File: config.mk
export PLATFORM = asap7
export DESIGN_NAME = regfile_sb
export DESIGN_NICKNAME = d
export VERILOG_FILES = /design/src/rtl/regfile_pkg.sv /design/src/rtl/regfile_scoreboard.sv /design/src/rtl/regfile_sb.sv
export SDC_FILE = /design/constraint.sdc
export NUM_CORES = 2
export LEC_CHECK = 0
export ABC_AREA = 1
export BUFFER_PORTS_ARGS = -buffer_cell BUFx2_ASAP7_75t_R
export CAP_MARGIN = 5
export CORE_AREA = 1 1 52.1 52.3
export CORNER = BC
export CTS_CLUSTER_DIAMETER = 8
export DETAILED_ROUTE_END_ITERATION = 7
export DIE_AREA = 0 0 53.1 53.3
export GPL_ROUTABILITY_DRIVEN = 0
export PLACE_DENSITY_LB_ADDON = 0.15
export SKIP_CTS_REPAIR_TIMING = 1
export SYNTH_ARGS = -nofsm -noshare
export SYNTH_HDL_FRONTEND = slang
export SYNTH_SLANG_ARGS = --single-unit
File: constraint.sdc
# times in ps, capacitances in fF
create_clock -name i_clk -period 4020 [get_ports i_clk]
set_input_delay 804 -clock i_clk [delete_from_list [all_inputs] [get_ports i_clk]]
set_output_delay 804 -clock i_clk [all_outputs]
set_load 2 [all_outputs]
File: src/rtl/regfile_pkg.sv
// Shared widths, types and the address decoder for the register file and its scoreboard.
package regfile_pkg;

  localparam int unsigned RF_DATA_W = 32;
  localparam int unsigned RF_ADDR_W = 5;

  typedef logic [RF_ADDR_W-1:0] rf_addr_t;
  typedef logic [RF_DATA_W-1:0] rf_data_t;

  function automatic logic [(1 << RF_ADDR_W)-1:0] onehot_dec(input rf_addr_t addr);
    logic [(1 << RF_ADDR_W)-1:0] dec;
    dec       = '0;
    dec[addr] = 1'b1;
    return dec;
  endfunction

endpackage

File: src/rtl/regfile_scoreboard.sv
// Per-register pending bits with alloc/retire/flush priority and a running pending count
// that always equals the popcount of the bit vector.
module regfile_scoreboard
  import regfile_pkg::*;
#(
  parameter int unsigned ADDR_W = RF_ADDR_W
) (
  input  logic                     i_clk,
  input  logic                     i_reset,
  input  logic                     i_alloc_en,
  input  logic [ADDR_W-1:0]        i_alloc_addr,
  input  logic                     i_ret_en,
  input  logic [ADDR_W-1:0]        i_ret_addr,
  input  logic                     i_flush,
  output logic [(1 << ADDR_W)-1:0] o_pend,
  output logic [ADDR_W:0]          o_pend_cnt
);

  localparam int unsigned DEPTH = 1 << ADDR_W;

  logic [DEPTH-1:0] r_pend;
  logic [ADDR_W:0]  r_pend_cnt;
  logic [DEPTH-1:0] w_alloc_dec;
  logic [DEPTH-1:0] w_ret_dec;
  logic [DEPTH-1:0] w_pend_nxt;
  logic [ADDR_W:0]  w_cnt_nxt;
  logic             w_alloc;
  logic             w_ret;
  logic             w_inc;
  logic             w_dec;

  if (ADDR_W == RF_ADDR_W) begin : g_pkg_dec
    assign w_alloc_dec = onehot_dec(i_alloc_addr);
    assign w_ret_dec   = onehot_dec(i_ret_addr);
  end else begin : g_gen_dec
    always_comb begin
      w_alloc_dec = '0;
      w_ret_dec   = '0;
      w_alloc_dec[i_alloc_addr] = 1'b1;
      w_ret_dec[i_ret_addr]     = 1'b1;
    end
  end

  assign w_alloc = i_alloc_en && (i_alloc_addr != '0);
  assign w_ret   = i_ret_en && (i_ret_addr != '0);

  // A same-address alloc keeps the bit set, so the retire must not decrement.
  assign w_inc = w_alloc && !r_pend[i_alloc_addr];
  assign w_dec = w_ret && r_pend[i_ret_addr] && !(w_alloc && (i_alloc_addr == i_ret_addr));

  always_comb begin
    w_pend_nxt = r_pend;
    w_cnt_nxt  = r_pend_cnt;
    if (i_flush) begin
      w_pend_nxt = '0;
      w_cnt_nxt  = '0;
    end else begin
      if (w_ret) w_pend_nxt = w_pend_nxt & ~w_ret_dec;
      if (w_alloc) w_pend_nxt = w_pend_nxt | w_alloc_dec;
      w_cnt_nxt = r_pend_cnt + {{ADDR_W{1'b0}}, w_inc} - {{ADDR_W{1'b0}}, w_dec};
    end
  end

  always_ff @(posedge i_clk or posedge i_reset) begin
    if (i_reset) begin
      r_pend     <= '0;
      r_pend_cnt <= '0;
    end else begin
      r_pend     <= w_pend_nxt;
      r_pend_cnt <= w_cnt_nxt;
    end
  end

  assign o_pend     = r_pend;
  assign o_pend_cnt = r_pend_cnt;

endmodule

File: src/rtl/regfile_sb.sv
// RV32 register file with NUM_RD combinational read ports and a pending scoreboard.
// Define REGFILE_BYPASS_EN to forward same-cycle write data to matching read ports.
module regfile_sb
  import regfile_pkg::*;
#(
  parameter int unsigned DATA_W = RF_DATA_W,
  parameter int unsigned ADDR_W = RF_ADDR_W,
  parameter int unsigned NUM_RD = 2
) (
  input  logic                     i_clk,
  input  logic                     i_reset,
  input  logic [NUM_RD*ADDR_W-1:0] i_rs_addr,
  output logic [NUM_RD*DATA_W-1:0] o_rs_data,
  output logic [NUM_RD-1:0]        o_rs_pending,
  input  logic [ADDR_W-1:0]        i_rd_addr,
  input  logic [DATA_W-1:0]        i_rd_data,
  input  logic                     i_rd_wren,
  input  logic                     i_alloc_en,
  input  logic [ADDR_W-1:0]        i_alloc_addr,
  input  logic                     i_flush,
  output logic [ADDR_W:0]          o_pend_cnt,
  output logic                     o_sb_full
);

  localparam int unsigned DEPTH = 1 << ADDR_W;

  logic [DATA_W-1:0] r_regs [DEPTH];
  logic [DEPTH-1:0]  w_pend;
  logic              w_wr;

  assign w_wr = i_rd_wren && (i_rd_addr != '0);

  always_ff @(posedge i_clk or posedge i_reset) begin
    if (i_reset) begin
      for (int i = 0; i < DEPTH; i++) r_regs[i] <= '0;
    end else if (w_wr) begin
      r_regs[i_rd_addr] <= i_rd_data;
    end
  end

  regfile_scoreboard #(
    .ADDR_W (ADDR_W)
  ) u_sb (
    .i_clk        (i_clk),
    .i_reset      (i_reset),
    .i_alloc_en   (i_alloc_en),
    .i_alloc_addr (i_alloc_addr),
    .i_ret_en     (i_rd_wren),
    .i_ret_addr   (i_rd_addr),
    .i_flush      (i_flush),
    .o_pend       (w_pend),
    .o_pend_cnt   (o_pend_cnt)
  );

  assign o_sb_full = (o_pend_cnt == (ADDR_W + 1)'(DEPTH - 1));

`ifdef REGFILE_BYPASS_EN
  // Reset must win over forwarding so reads stay zero while i_reset is high.
  logic w_byp_wr;
  assign w_byp_wr = w_wr && !i_reset;
`endif

  for (genvar k = 0; k < NUM_RD; k++) begin : g_rd
    logic [ADDR_W-1:0] w_addr;
    logic              w_byp;

    assign w_addr = i_rs_addr[k*ADDR_W +: ADDR_W];
`ifdef REGFILE_BYPASS_EN
    assign w_byp = w_byp_wr && (w_addr == i_rd_addr);
`else
    assign w_byp = 1'b0;
`endif
    assign o_rs_data[k*DATA_W +: DATA_W] = w_byp            ? i_rd_data :
                                           (w_addr == '0)   ? '0        : r_regs[w_addr];
    assign o_rs_pending[k] = !w_byp && (w_addr != '0) && w_pend[w_addr];
  end

endmodule
* Yosys cells after proc, flatten, opt, wreduce, memory -nomap -nowiden
Index checks and enable logic that the tools add are counted.
** Word-level totals
- Bits of input ports :: 57
- Output and inout port bits :: 73
- Flip-flop bits (word level) :: 1062
** Cells by class
- Magnitude comparators :: 10
- Muxes and demuxes :: 28
- Bitwise gates (word level) :: 6
- Reductions and logical operators :: 19
- Equal/unequal tests :: 2
- Add/subtract/negate cells :: 2
** Operators with widths (number)
- bitwise mux 1024 bit :: 1
- two-way mux 32 bit :: 11
- binary-select mux 32 bit (select 5 bit) :: 2
- demux 32 bit (select 5 bit) :: 1
- bitwise AND 32 bit :: 1
- NOT 32 bit :: 1
- OR 32 bit :: 1
- < comparator 5 x 6 -> 1 bit (second input constant) :: 4
- binary-select mux 1 bit (select 5 bit) :: 4
- nonzero test 5 bit :: 4
- greater-or-equal comparator 6 bit (second input constant) :: 3
- NOT 5 -> 6 bit :: 3
- logical AND 1 bit :: 11
- demux 1 bit (select 5 bit) :: 2
- greater-or-equal comparator 5 x 1 -> 1 bit (second input constant) :: 2
- zero test 5 bit :: 2
- adder 6 x 1 -> 6 bit :: 1
- == test 6 x 5 -> 1 bit (second input constant) :: 1
- < comparator 6 x 1 -> 1 bit (second input constant) :: 1
- two-way mux 1 bit :: 6
- two-way mux 6 bit :: 1
- subtractor 6 x 1 -> 6 bit :: 1
- == test 5 bit :: 1
- zero test 1 bit :: 2

* Logic depth before layout (Yosys ltp)
- Depth after elaboration :: 11
- Mapped depth :: 16
- Depth with buffers taken out :: 15

* Hierarchy
From an unflattened synthesis, not the netlist that was laid out.
** Second synthesis, totals
- Cell total of the unflattened synthesis :: 8628
- Area, all modules :: 1077.958 um2
** Modules (own cells, without submodules)
- regfile_sb :: area each 1018.048 um2, instances 1, sequential area each 376.047 um2, cells each 8095
- regfile_scoreboard :: area each 59.909 um2, instances 1, sequential area each 14.405 um2, cells each 533

* Worst setup path after synthesis
Ideal clock, no wire load.
- Kind :: input to output
- From :: in i_rs_addr[6]
- To :: out o_rs_data[42]
- Arrival time :: 978.3 ps
- Setup slack :: 2237.7 ps
- Stages :: 9
- Data required time :: 3216.0 ps
- Cells stage by stage :: BUFx2 NOR2x1 BUFx2 BUFx2 BUFx2 AO221x1 INVx1 AOI221x1 OA22x2
** On the way
- Longest elaborated chain between the ends :: 5
- Elaborated cells on any way between the ends :: 6
- Those cells by class :: mux: 4; bitwise: 1; reduce/logical: 1
** Ends and longest elaborated chain
- from (decl) :: RTL line regfile_sb.sv:12 : input logic [NUM_RD*ADDR_W-1:0] i_rs_addr,
- NOT 5 -> 6 bit (implied by the code) :: RTL line regfile_sb.sv:74 : (w_addr == '0) ? '0 : r_regs[w_addr];
- binary-select mux 32 bit (select 5 bit) :: RTL line regfile_sb.sv:74
- two-way mux 32 bit (implied by the code) (2 in a row) :: RTL line regfile_sb.sv:74
- two-way mux 32 bit (*) :: RTL line regfile_sb.sv:74
- to (decl) :: RTL line regfile_sb.sv:13 : output logic [NUM_RD*DATA_W-1:0] o_rs_data,
Mark *: on every way between the ends. The rest lies on a longest branch, timed or not. The select of a mux whose other input is x is not followed.

* Final worst setup path
- From :: in i_rs_addr[0]
- To :: out o_rs_data[10]
The elaborated chain is that of the path after synthesis.

==> reports/summary.txt <==
Reg clk slew, reported paths = 11 ps
Sink Count = 1,030
Vias in the first global route = 63,150
Syn-to-layout area delta = 10.70%
Most frequent cells in the layout = AO21x1, DFFASRHQNx1, TIEHIx1
Global-route wire length before repair = 46.30 mm
Via-per-instance ratio = 9.043
Root buf cell = BUFx16f
Status = finished, violations left
CTS tree = built
DRT Pass-1 Iters = 5
Post-synthesis sequential area ratio = 41.72%
Io pins = 130
R2R Setup Slk = 3713 ps
CP max stage cell = NOR2x2
CP Capture Type = output port
Power density over the cells = 1381 mW/mm2
Antenna Diode Count = 0
Total clock buffers created by CTS = 113
Syn Area/Cell = 0.1321 um2
Relative slew slack = -1.831%
Most common cell after layout, fill and taps aside = AO21x1
Critical path origin = i_rs_addr[0]
Peak supply drop = 614.7 uV
Core area = 0.002604 mm2
Synth unique cells = 43
Combinational Power Share = 23.0%
Async set or reset register ratio after synthesis = 100.0%
Worst r2r src = u_sb.o_pend[6]$_DFF_PP0_
Crit-path most repeated cell = OA21x2
Number of buffers added on ports = 129
Hold WC Path Type = reg2reg
GRT Total Usage = 13.89%
Die Height = 53.30 um
H-Tree Level Count = 3
Dpl hpwl = 18.24 mm
Average wire per standard cell = 4.026 um
Detailed Route Iter0 Violations = 2,239
CP max FO = 68
Fin cells = 8,437
P_int = 1004 uW
Cell area after synthesis = 935.9 um2
Num rows = 189
Shortest period the worst path allows = 2178 ps
Fin. max-slew vios = 13
RSZ-0062 raised after global routing = no
Type of the worst setup path = in2out
DIE AREA = 0.002830 mm2
Cell leakage power = 0.4813 uW
YS warnings = 1
Clock network power share = 44.3%
Fin nets = 7,830
Largest net degree at the start of global routing = 115
CP peak stage delay = 98 ps
Flop pwr share = 32.7%
Predominant post-synthesis flop cell = DFFASRHQNx1
Placed cells = 8,222
Number of max-cap violations = 0
Post-Syn Instances = 7,085
Worst Tran Pin Value = 325.9 ps
WL final = 33.97 mm
Reg-to-Reg End = u_sb.o_pend_cnt[4]$_DFF_PP0_
Startpoint Class = input port
Hold Vio Cnt, Final = 0
Vias = 76,300
Final critical-path share of the clock period = 54.18%
Setup crit end = o_rs_data[10]
Synth top area share = 41.72%
Synth top area cells = DFFASRHQNx1, AO21x1, OA21x2
Final setup viols = 0
Final TNS setup = 0 ps
Cell taking the most area after synthesis = DFFASRHQNx1
Max clock buf depth = 3
#FFs+latches synth = 1,030
Fmax = 459.1 MHz
Critical Path AT = 1374 ps
DRT antenna net count = 0
Switching power = 426.5 uW
Critical path required time = 3216 ps
Worst hold margin = 45.97 ps
Share of layout cells above drive strength 1 = 21.16%
DRC viols = 0
Starting Density = 35.94%
Sw frac = 29.80%
Die extent in x = 53.10 um
Crit-path cells = BUFx6f -> INVx3 -> NOR2x2 -> INVx2 -> BUFx3 -> OA21x2 -> OA21x2 -> AOI221x1 -> OA21x2 -> AO21x1 -> BUFx2
Worst Reg-to-Reg Cells = 15
Clock Latency Late Sink = 86 ps
Remaining Overflow, GRT = 0
Layout Skew = 6.205 ps
Filler cells = 12,970
Violated checks = max-slew violations
-- cells by family (layout without fill, tap and decap cells) --
family	count (synthesis)	after routing	synth area share, %
AOI/OAI and AO/OA	3150	3150	35.19
xor gates and xnor gates	11	11	0.1885
adders and majority gates	1	1	0.02181
buffers and inverters	1445	1199	9.150
DFF	1030	1030	41.72
other	1	1030	0.004674
and+or+nand+nor	1447	1447	13.73
-- cell usage after synthesis (14+ instances only) --
cell	n
AND3x1	16
OAI22x1	14
OA22x2	20
BUFx3	19
AO32x1	50
AND4x1	20
AOI21x1	109
AO21x1	1404
AO221x1	339
INVx1	749
OAI21x1	56
BUFx4f	20
AO22x1	17
NAND2x1	633
AND2x2	51
NOR2x1	693
BUFx2	641
AOI221x1	58
OA21x2	936
DFFASRHQNx1	1030
OA211x2	137
-- state kept, by name, indices dropped and copies added (netlist names) --
name and cells:
u_sb.o_pend 32, u_sb.o_pend_cnt 6, r_regs 992
-- final cells by class --
type | count | area [um2] | area share, %
Sequential cell | 1030 | 390.5 | 37.69
Timing Repair Buffer | 233 | 21.32 | 2.058
Clock buffer | 146 | 55.08 | 5.317
Clock inverter | 65 | 12.26 | 1.184
Inverter | 755 | 33.53 | 3.237
Tie cell | 1030 | 45.05 | 4.349
Tap cell | 569 | 16.59 | 1.602
Multi-Input combinational cell | 4609 | 461.7 | 44.57
-- power groups by stage --
| stage | Sequential, uW | Clock (uW) | Combinational, uW |
|---|---|---|---|
| 2_1_floorplan | 499 | 0 | 280 |
| 3_3_place_gp | 473 | 0 | 322 |
| 3_5_place_dp | 473 | 0 | 324 |
| 4_1_cts | 467 | 636 | 325 |
| 5_1_grt | 471 | 652 | 342 |
| 6_report | 468 | 634 | 330 |
-- worst min path at each step --
stage / startpoint / slack, ps / endpoint / depth (start not counted)
after detailed placement: u_sb.o_pend[0]$_DFF_PP0_ / 45 / u_sb.o_pend[0]$_DFF_PP0_ / 1
after floorplan: u_sb.o_pend[0]$_DFF_PP0_ / 43 / u_sb.o_pend[0]$_DFF_PP0_ / 1
after global routing: u_sb.o_pend[0]$_DFF_PP0_ / 47 / u_sb.o_pend[0]$_DFF_PP0_ / 1
after CTS: u_sb.o_pend[0]$_DFF_PP0_ / 46 / u_sb.o_pend[0]$_DFF_PP0_ / 1
final: u_sb.o_pend[0]$_DFF_PP0_ / 46 / u_sb.o_pend[0]$_DFF_PP0_ / 1
after global placement: u_sb.o_pend[0]$_DFF_PP0_ / 45 / u_sb.o_pend[0]$_DFF_PP0_ / 1
-- per-layer routing --
layer	up-vias	global-route usage [%]	wire length [um]
M1	24570	-	-
M2	45150	32.64	12420
M3	6075	28.74	16590
M4	496	3.848	3987
M5	6	2.543	970
M6	0	0	1
M7	-	0	0
-- critical path: cells and delay by family --
| family | cells | cell delay (ps) |
|---|---|---|
| buffers and inverters | 5 | 248 |
| and+or+nand+nor | 1 | 98 |
| AOI/OAI and AO/OA | 5 | 116 |
-- metrics by stage --
| stage | utilization, % | worst slack, ps | area, um2 | total power (uW) |
|---|---|---|---|---|
| 2_1_floorplan | - | 1222 | 980.9 | 778.6 |
| 3_3_place_gp | 37.15 | 1879 | 967.4 | 796.0 |
| 3_5_place_dp | 37.15 | 1874 | 967.4 | 797.0 |
| 4_1_cts | 39.74 | 1870 | 1035 | 1429 |
| 5_1_grt | 39.78 | 1833 | 1036 | 1465 |
| 6_report | 39.78 | 1842 | 1036 | 1431 |
No activity file was read; power rests on OpenSTA's default activity.
